`config.mk`:
```
export PLATFORM = ihp-sg13g2
export DESIGN_NAME = serial_frame_rx
export DESIGN_NICKNAME = d
export VERILOG_FILES = /design/src/rtl/serial_frame_rx.sv
export SDC_FILE = /design/constraint.sdc
export NUM_CORES = 1
export LEC_CHECK = 0
export BUFFER_PORTS_ARGS = -buffer_cell sg13g2_buf_2
export CAP_MARGIN = 5
export CORE_MARGIN = 20
export CORE_UTILIZATION = 40
export DETAILED_ROUTE_END_ITERATION = 8
export PLACE_DENSITY = 0.61
export SLEW_MARGIN = 0
export SYNTH_ARGS = -nofsm -noshare
export SYNTH_HDL_FRONTEND = slang
export SYNTH_SLANG_ARGS = --single-unit
```
`constraint.sdc`:
```
create_clock -name clk -period 0.9 [get_ports clk]
set_input_delay 0 -clock clk [delete_from_list [all_inputs] [get_ports clk]]
set_output_delay 0 -clock clk [all_outputs]
set_load 0.02 [all_outputs]
```
`src/rtl/serial_frame_rx.sv`:
```
// serial_frame_rx: receives start + DATA_W data bits (LSB first) [+ even parity] + stop
// from a pre-registered serial line and hands good frames to a one-entry holding buffer.
// Optional feature macro: SERIAL_FRAME_RX_PARITY_EN (adds the PARITY state, even parity).
// Ports:
//   clk        rising-edge clock, one serial bit sampled per edge
//   reset      asynchronous, active-high reset
//   din        serial input, idle level 1
//   rx_data    payload of the last accepted frame
//   rx_valid   rx_data holds an unconsumed frame
//   rx_ready   consumer accepts rx_data when rx_valid && rx_ready at an edge
//   frame_err  one-cycle pulse: frame discarded (bad stop or parity)
//   overrun    one-cycle pulse: good frame dropped, buffer full
//   busy       receiver is inside a frame (state other than IDLE)
module serial_frame_rx #(
  parameter int unsigned DATA_W = 8
) (
  input  logic              clk,
  input  logic              reset,
  input  logic              din,
  output logic [DATA_W-1:0] rx_data,
  output logic              rx_valid,
  input  logic              rx_ready,
  output logic              frame_err,
  output logic              overrun,
  output logic              busy
);

  localparam int unsigned CNT_W = (DATA_W > 1) ? $clog2(DATA_W) : 1;

`ifdef SERIAL_FRAME_RX_PARITY_EN
  typedef enum logic [1:0] {
    S_IDLE   = 2'd0,
    S_DATA   = 2'd1,
    S_PARITY = 2'd2,
    S_STOP   = 2'd3
  } state_t;
`else
  typedef enum logic [1:0] {
    S_IDLE = 2'd0,
    S_DATA = 2'd1,
    S_STOP = 2'd3
  } state_t;
`endif

  state_t             state;
  state_t             state_nxt;
  logic [CNT_W-1:0]   bit_cnt;
  logic [DATA_W-1:0]  shift_q;
  logic               wait_idle;
  logic               last_bit;
  logic               good_c;
  logic               bad_c;
  logic               load_c;
  logic               drop_c;
`ifdef SERIAL_FRAME_RX_PARITY_EN
  logic               par_ok;
`endif

  assign last_bit = (bit_cnt == CNT_W'(DATA_W - 1));

  // State register
  always_ff @(posedge clk or posedge reset) begin
    if (reset) state <= S_IDLE;
    else       state <= state_nxt;
  end

  // Next-state logic; a start bit is ignored until the line has returned high after a bad frame
  always_comb begin
    state_nxt = state;
    case (state)
      S_IDLE: if (!din && !wait_idle) state_nxt = S_DATA;
      S_DATA: if (last_bit) begin
`ifdef SERIAL_FRAME_RX_PARITY_EN
        state_nxt = S_PARITY;
`else
        state_nxt = S_STOP;
`endif
      end
`ifdef SERIAL_FRAME_RX_PARITY_EN
      S_PARITY: state_nxt = S_STOP;
`endif
      S_STOP:  state_nxt = S_IDLE;
      default: state_nxt = S_IDLE;
    endcase
  end

  // Frame verdict at the stop bit and holding-buffer decision
  always_comb begin
    good_c = 1'b0;
    bad_c  = 1'b0;
    if (state == S_STOP) begin
`ifdef SERIAL_FRAME_RX_PARITY_EN
      if (din && par_ok) good_c = 1'b1;
      else               bad_c  = 1'b1;
`else
      if (din) good_c = 1'b1;
      else     bad_c  = 1'b1;
`endif
    end
    // Buffer accepts when empty or being drained on this same edge
    load_c = good_c && (!rx_valid || rx_ready);
    drop_c = good_c && rx_valid && !rx_ready;
  end

  // Datapath, holding buffer and registered status outputs
  always_ff @(posedge clk or posedge reset) begin
    if (reset) begin
      bit_cnt   <= '0;
      shift_q   <= '0;
      wait_idle <= 1'b0;
      rx_data   <= '0;
      rx_valid  <= 1'b0;
      frame_err <= 1'b0;
      overrun   <= 1'b0;
      busy      <= 1'b0;
`ifdef SERIAL_FRAME_RX_PARITY_EN
      par_ok    <= 1'b0;
`endif
    end else begin
      frame_err <= bad_c;
      overrun   <= drop_c;
      busy      <= (state_nxt != S_IDLE);

      if (state == S_IDLE) begin
        bit_cnt <= '0;
      end else if (state == S_DATA) begin
        bit_cnt <= bit_cnt + CNT_W'(1);
        // Shift right so the first data bit ends up in bit 0
        shift_q <= {din, shift_q[DATA_W-1:1]};
      end

`ifdef SERIAL_FRAME_RX_PARITY_EN
      if (state == S_PARITY) par_ok <= ~((^shift_q) ^ din);
`endif

      if (bad_c)                        wait_idle <= 1'b1;
      else if (state == S_IDLE && din) wait_idle <= 1'b0;

      if (load_c) begin
        rx_data  <= shift_q;
        rx_valid <= 1'b1;
      end else if (rx_valid && rx_ready) begin
        rx_valid <= 1'b0;
      end
    end
  end

endmodule

```
[Yosys cells after proc, flatten, opt, wreduce, memory -nomap -nowiden]
Cells that the tools add are included.
Word-level totals
  bits in registers: 26
  bits of input ports: 4
  output and inout port bits: 12
Operators by class
  add/sub/neg operators: 1
  eq/ne operators: 3
  mux-type cells: 13
  bitwise gates (word level): 1
  reductions and logical operators: 17
Operators by type and width (number)
  2-to-1 mux 1 bit: 8
  nonzero test 2 bit: 4
  logical AND 1 bit: 6
  2-to-1 mux 3 bit: 2
  zero test 1 bit: 4
  2-to-1 mux 2 bit: 2
  one-hot mux 2 bit (2 select lines): 1
  adder 3 x 1 -> 3 bit (second input constant): 1
  equality test 3 bit (second input constant): 1
  equality test 2 x 1 -> 1 bit (second input constant): 1
  equality test 2 bit (second input constant): 1
  zero test 2 bit: 1
  AND reduction 2 bit: 1
  logical OR 1 bit: 1
  NOT 1 bit: 1

[Logic depth before layout (Yosys ltp)]
Gate-level depths: netlist of run 1.
  depth in word-level cells: 5
  gate-level depth with buffers: 4
  depth with buffers taken out: 3

[Worst setup path after synthesis of run 1]
Ideal clock, no wire load.
  path type: register -> register
  start point: register state[0]
  end point: register rx_data[0]
  setup time: 0.122 ns
  arrival: 0.733 ns
  path slack: 0.044 ns
  cell stages (with the launch flop): 5
  path buffers: 1
  period minus slack after synthesis: 0.856 ns
  cells stage by stage: dfrbpq_1 nand3_1 nor2b_2 buf_8 mux2_1
Between the ends
  word-level cells in the longest chain between the ends: 3
Ends and longest elaborated chain
  start: declaration: RTL line 45  | state_t state;
  start signal: assignment: RTL line 64  | else state <= state_nxt;
  equality test 2 bit: RTL line 91  | if (state == S_STOP) begin
  2-to-1 mux 1 bit: RTL line 91
  logical AND 1 bit: RTL line 101  | load_c = good_c && (!rx_valid || rx_ready);
  end signal: assignment: RTL line 140  | rx_data <= shift_q;
  end: declaration: RTL line 20  | output logic [DATA_W-1:0] rx_data,
No other way between the ends.
A chain may end at the register's enable or synchronous reset.

[Final worst setup path of run 1]
  start point: register state[1]
  end point: register shift_q[1]
Between the ends
  word-level cells in the longest chain between the ends: 3
  elaborated cells on any way between the ends: 4
  those cells by class: 1 x eq/ne; 1 x bitwise; 2 x reduce/logical
Ends and longest elaborated chain
  zero test 2 bit: RTL line 124  | if (state == S_IDLE) begin
  NOT 1 bit (no source line)
  AND reduction 2 bit (no source line) *
  end signal: assignment: RTL line 129  | shift_q <= {din, shift_q[DATA_W-1:1]};
  end: declaration: RTL line 48  | logic [DATA_W-1:0] shift_q;
Every way passes the cells marked *; elsewhere a longest branch is shown, timed or not.

==> results.txt, run 1 <==
Outcome: finished clean
Rows: 17
Post-Synthesis Cell Area: 0.00183 mm^2
Detailed-routing iteration count for the pre-antenna-repair pass: 4
Final Critical Period: 0.804 ns
Number of hold-slack violations in the final timing report: 0
Number of nets still failing antenna checks after routing: 0
RSZ-0062 raised after global routing: false
Flip-flop and latch count after synthesis: 25
Clock slew at reported path FFs: 0.07 ns
Buffer type at the clock tree root: sg13g2_buf_2
Length in cells of the worst reg-to-reg path: 4
HP Class: in2async
R2r startpoint: state[1]
Source-to-sink clock delay at the later pin of the worst-skew pair: 0.20 ns
Crit path to: shift_q[1]
Depth of the CTS H-tree: 2
Final weighted congestion in routability-driven placement: 0.483
Switching power share of the total: 0.215
Iteration-0 DRC Markers: 45
Pins over their fanout limit: 0
Well-tap cell count: 0
Proportion of power drawn by combinational gates: 0.242
Cell Pwr Density: 1670 mW/mm^2
Maximum clock frequency: 1240 MHz
Kind of start point of the critical path: register
Number of standard cells in the final layout excluding fillers: 101
Maximum capacitance violations: 0
Switching power: 0.753 mW
Mean instance size in the synthesized netlist: 26.2 um^2
Metal3 layer wire length in the routed design: 1070 um
Final Slew Violations: 0
Post-synth net total: 74
Quantity of gates resized following cts: 0
CTS Buf Count: 5
Worst setup path class: reg2reg
Pre-CTS setup slack: 0.116 ns
Post-route worst setup slack: 0.0956 ns
Metal4 Wirelength: 15 um
Reg-to-reg endpoint: shift_q[1]
Ratio of final minimum period to clock period: 0.894
Slowest CP cell: sg13g2_dfrbpq_1
Highest cell delay on the worst timing path: 0.20 ns
Flop pwr share: 0.659
Total of buffers placed on input and output ports: 15
Area overhead of the layout relative to synthesis: 14.5%
Net count of the finished layout: 104
Post-route setup TNS: 0 ns
Chip height: 108 um
Unique cell type count in the Yosys netlist: 18
Post-Place Cells: 91
Largest area contributor in the synthesized netlist: sg13g2_dfrbpq_1
Timing startpoint of the critical path: state[1]
Highest metal layer with signal wires: Metal4
Antenna violations before repair: 0
Number of instances in the synthesized netlist: 70
Total Die Area: 0.0116 mm^2
IO Count: 16
Vias/cell: 5.61
Final setup viols: 0
Effective utilization at floorplan: 0.425
Detailed-route via count: 567
Leading cell types by total area after synthesis: sg13g2_dfrbpq_1 67%, sg13g2_mux2_1 19%, sg13g2_buf_8 2.6%
Maximum number of pins on one net before global-route repair: 9
Data arrival, critical path: 0.89 ns
Synth top area share: 0.668
Antenna cells: 0
Die Span X: 108 um
Routed len/inst: 23.1 um
Layout Utilization: 0.487
CTS tree: done
Required time of the critical path: 0.98 ns
Critical path, cell by cell: buf_1 > nor2_2 > buf_8 > mux2_1
Int Power: 2.76 mW
Tightest slew margin relative to the limit: 0.912
Measured slew at the worst slew-check pin: 0.220 ns
Via count of the first global-routing pass: 651
Count of synthesis-stage warnings from yosys: 1
WL Metal2: 1250 um
Sequential share of the synthesized area: 0.668
Sum of net half-perimeters after detailed placement: 1770 um
Element type at the critical path end: register
Setup slack, reg-to-reg: 0.1 ns
First-pass GRT wire length: 3860 um
All-layer global routing usage: 0.0321
Post-route DRC violation count: 0
Count of clock tree sinks: 25
Number of buffers between clock root and the deepest sink: 2
Final worst clock skew: 0.00959 ns
Final Routed Wirelength: 2330 um
Core footprint: 0.00432 mm^2
Fraction of final layout cells with drive strength greater than 1: 0.238
Clock group share of total power: 0.099
Global-route congestion overflow total: 0
Static Leak: 149 nW
Crit-path max FO: 8
Largest vdd supply drop: 0.00737 V
-- per-stage QoR --
stage          instance area (um^2)  power, mW  hold slack (ns)
2_1_floorplan                  1830       2.94           0.0587
3_3_place_gp                   2010       3.20            0.165
3_5_place_dp                   2010       3.21            0.165
4_1_cts                        2100       3.55           0.0266
5_1_grt                        2100       3.70           0.0172
6_report                       2100       3.51           0.0286
-- logic make-up after synthesis --
family / Yosys count / synth area share
AO/OA/AOI/OAI: 6 / 0.0317
buffers and inverters: 6 / 0.0425
flip-flops: 25 / 0.668
multiplexers: 19 / 0.188
AND/OR/NAND/NOR: 14 / 0.0702
-- worst max-delay path: cells and delay by family (launching register included) --
| family | cells | cell delay (ns) |
|---|---|---|
| buffers and inverters | 2 | 0.23 |
| flip-flops | 1 | 0.20 |
| multiplexers | 1 | 0.15 |
| AND/OR/NAND/NOR | 1 | 0.11 |
-- timing repair --
item	4_1_cts	5_1_grt
hold endpoints to repair	3	0
setup buffers	0	0
hold buffers	2	0
-- cells in the mapped netlist (all sizes together) --
cell	n
or2	1
mux2	19
and4	1
inv	3
nor3	1
dfrbpq	25
a21o	1
nand3	1
buf	3
and2	1
nand2b	2
nor2	3
nand2	3
a21oi	2
nor2b	1
o21ai	3
-- cell usage in the layout (no fill, tap or decap), drive strengths merged --
master	synthesis	routed
buf	3	29
and2	1	1
mux2	19	19
nor3	1	1
dlygate4sd3	0	2
a21oi	2	2
nor2	3	3
or2	1	1
o21ai	3	3
nor2b	1	1
a21o	1	1
and4	1	1
nand2	3	3
inv	3	6
nand2b	2	2
nand3	1	1
dfrbpq	25	25
-- state kept, by name, summed over array words and instances (netlist names) --
| signal | count |
|---|---|
| rx_data | 8 |
| shift_q | 8 |
| bit_cnt | 3 |
| state | 2 |
| frame_err | 1 |
| overrun | 1 |
| rx_valid | 1 |
| wait_idle | 1 |
-- worst min path at each step --
stage,startpoint,endpoint,depth (start not counted)
finish,reset,shift_q[5],2
global route,reset,shift_q[5],2
CTS,reset,shift_q[5],2
detailed placement,din,frame_err,2
global placement,din,frame_err,2
floorplan,din,frame_err,1
-- power by group through the flow --
stage	clock network (mW)	registers, mW	logic (mW)
after global routing	0.401	2.37	0.934
after global placement	0	2.35	0.852
after detailed placement	0	2.36	0.858
final	0.347	2.31	0.849
after CTS	0.361	2.32	0.869
after floorplan	0	2.42	0.519
-- layer usage --
| layer | track usage | vias to the layer above |
|---|---|---|
| Metal5 | 0 | - |
| Metal2 | 0.0767 | 242 |
| Metal4 | 0 | 0 |
| Metal3 | 0.0544 | 6 |
| Metal1 | - | 319 |
-- final cells by class --
class	instances	area [um^2]
repair buffers	26	267
inverters	3	16.3
clock buffers	5	45.4
flip-flops and latches	25	1220
multi-input cells	39	532
fillers	250	2220
clock inverters	3	16.3
Note: power is estimated with default switching activity, not from simulation.
==> run 2: changes to the inputs <==
Settings changed: PLACE_DENSITY 0.61 to 0.62.
==> run 2 against run 1 <==
Net effect:
- combinational power is essentially flat
- clock power is 1% lower
- register-to-register slack about the same
- sequential share of layout area grew 0.15 points
- maximum frequency fell by 2.8%
- critical endpoint is now rx_data[1]
- largest cell class unchanged
==> results.txt, run 2 (same netlist as run 1, synthesis figures left out) <==
Pins over their fanout limit: 0 (unchanged)
Maximum number of pins on one net before global-route repair: 9 (unchanged)
CTS Buf Count: 5 (unchanged)
All-layer global routing usage: 0.0308 (-0.00130)
Hold-fix buffers at CTS: 2 (unchanged)
Placed instance area: 0.00200 mm^2 (-0.27%)
Element type at the critical path end: register
Detailed-route via count: 552 (-2.6%)
Reg-to-reg endpoint: rx_data[1]
Cell Pwr Density: 1670 mW/mm^2 (+0.21%)
Final worst clock skew: 0.00352 ns (-0.00607 ns)
Fraction of final layout cells with drive strength greater than 1: 0.250 (+0.0124)
Iteration-0 DRC Markers: 19 (-58%)
Number of nets still failing antenna checks after routing: 0 (unchanged)
Most common cell after layout, fill and taps aside: sg13g2_dfrbpq_1
Total Die Area: 0.0116 mm^2 (unchanged)
Depth of the CTS H-tree: 2 (unchanged)
Well-tap cell count: 0 (unchanged)
Most frequent cells in the layout: 25 x sg13g2_dfrbpq_1, 21 x sg13g2_buf_2, 19 x sg13g2_mux2_1
Core footprint: 0.00432 mm^2 (unchanged)
First-pass GRT wire length: 3690 um (-4.3%)
Count of clock tree sinks: 25 (unchanged)
Metal3 layer wire length in the routed design: 1010 um (-5.1%)
Routed len/inst: 23.5 um (+1.6%)
Worst setup path class: in2reg
Final setup viols: 0 (unchanged)
Die Span X: 108 um (unchanged)
Outcome: finished clean
Length in cells of the worst reg-to-reg path: 4 (unchanged)
Data arrival, critical path: 0.91 ns (+0.02 ns)
IO Count: 16 (unchanged)
Via count of the first global-routing pass: 591 (-9.2%)
Flop pwr share: 0.660 (about the same)
Quantity of gates resized following cts: 0 (unchanged)
Clock slew at reported path FFs: 0.07 ns (about the same)
Largest vdd supply drop: 0.00530 V (-28%)
Clock group share of total power: 0.097 (-0.002)
HP Class: in2async
Switching power share of the total: 0.214 (-0.000811)
Layout Cell Area excl Fill: 0.00210 mm^2 (-0.26%)
FILL cells: 251 (+0.40%)
Measured slew at the worst slew-check pin: 0.228 ns (+0.00821 ns)
Number of hold-slack violations in the final timing report: 0 (unchanged)
Final weighted congestion in routability-driven placement: 0.482 (-0.14%)
Proportion of power drawn by combinational gates: 0.243 (about the same)
Setup slack, reg-to-reg: 0.10 ns (about the same)
Crit-path max FO: 8 (unchanged)
Final Critical Period: 0.827 ns (+0.0228 ns)
Tightest slew margin relative to the limit: 0.909 (-0.00328)
Slowest CP cell: sg13g2_dlygate4sd3_1
Detailed-routing iteration count for the pre-antenna-repair pass: 3 (-1)
Static Leak: 149 nW (+0.25%)
Vias/cell: 5.52 (-1.7%)
Antenna violations before repair: 0 (unchanged)
Final Slew Violations: 0 (unchanged)
Sum of net half-perimeters after detailed placement: 1750 um (-1.4%)
Largest registers: rx_data x8, shift_q x8, bit_cnt x3
Antenna cells: 0 (unchanged)
Post-route setup TNS: 0 ns (unchanged)
Buffer type at the clock tree root: sg13g2_buf_2
Metal4 Wirelength: 0 um (-100%)
Source-to-sink clock delay at the later pin of the worst-skew pair: 0.20 ns (about the same)
Net count of the finished layout: 103 (-0.96%)
RSZ-0062 raised after global routing: false
Maximum capacitance violations: 0 (unchanged)
Rows: 17 (unchanged)
Highest cell delay on the worst timing path: 0.34 ns (+0.14 ns)
Area overhead of the layout relative to synthesis: 14.2%
Post-route DRC violation count: 0 (unchanged)
Global-route congestion overflow total: 0 (unchanged)
Maximum clock frequency: 1210 MHz (-2.8%)
Effective utilization at floorplan: 0.425 (unchanged)
Total of buffers placed on input and output ports: 15 (unchanged)
R2r startpoint: state[0]
Chip height: 108 um (unchanged)
CTS tree: done
Number of buffers between clock root and the deepest sink: 2 (unchanged)
Int Power: 2.76 mW (about the same)
Required time of the critical path: 0.98 ns (about the same)
Ratio of final minimum period to clock period: 0.919 (+0.0254)
Critical path, cell by cell: dlygate4sd3_1 > buf_2 > nand3_1 > nor2b_2 > buf_8 > mux2_1
Kind of start point of the critical path: input pin
WL Metal2: 1340 um (+6.7%)
Final Routed Wirelength: 2350 um (+0.60%)
Switching power: 0.750 mW (-0.43%)
Post-CTS Setup Bufs: 0 (unchanged)
run 2: cell count changes in the layout (fill, tap and decap cells not counted), sizes merged:
cell  change
buf       -1
run 2: metrics by stage:
stage | std cells | power [mW] | hold slack, ns | setup slack [ns] | util
2_1_floorplan | 70 | 2.94 | 0.0587 | 0.0444 | -
3_3_place_gp | 90 | 3.20 | 0.164 | 0.129 | 0.463
3_5_place_dp | 90 | 3.22 | 0.164 | 0.113 | 0.463
4_1_cts | 100 | 3.56 | 0.0292 | 0.0740 | 0.485
5_1_grt | 100 | 3.69 | 0.0311 | 0.0437 | 0.485
6_report | 100 | 3.51 | 0.0354 | 0.0728 | 0.485
run 2: per-layer routing:
layer,track usage,share of wire
Metal2,0.0793,0.57
Metal5,0,0
Metal3,0.0479,0.43
Metal4,0,0
run 2: final cells by class:
| type | instances | area [um^2] | share of cell area |
|---|---|---|---|
| clock inverters | 3 | 16.3 | 0.00779 |
| inverters | 3 | 16.3 | 0.00779 |
| flip-flops and latches | 25 | 1220 | 0.584 |
| repair buffers | 25 | 261 | 0.125 |
| clock buffers | 5 | 45.4 | 0.0216 |
| multi-input cells | 39 | 532 | 0.254 |
run 2: critical path, delay by kind of cell:
family                 cells  cell delay [ns]
multiplexers               1             0.16
AND/OR/NAND/NOR            2             0.22
buffers and inverters      3             0.53
run 2: worst max path at each step:
| stage | startpoint | to | slack [ns] | cells after the start |
|---|---|---|---|---|
| floorplan | state[0] | rx_data[0] | 0.04 | 4 |
| global placement | state[0] | rx_data[4] | 0.13 | 4 |
| detailed placement | state[0] | rx_data[1] | 0.11 | 4 |
| CTS | din | rx_data[1] | 0.07 | 6 |
| global route | state[0] | rx_data[7] | 0.04 | 4 |
| finish | din | rx_data[1] | 0.07 | 6 |
run 2: power by group through the flow:
stage / combinational, mW / clock (mW) / sequential (mW)
after detailed placement: 0.862 / 0 / 2.36
after global routing: 0.927 / 0.408 / 2.36
after global placement: 0.852 / 0 / 2.35
final: 0.852 / 0.342 / 2.31
after floorplan: 0.519 / 0 / 2.42
after CTS: 0.873 / 0.363 / 2.32
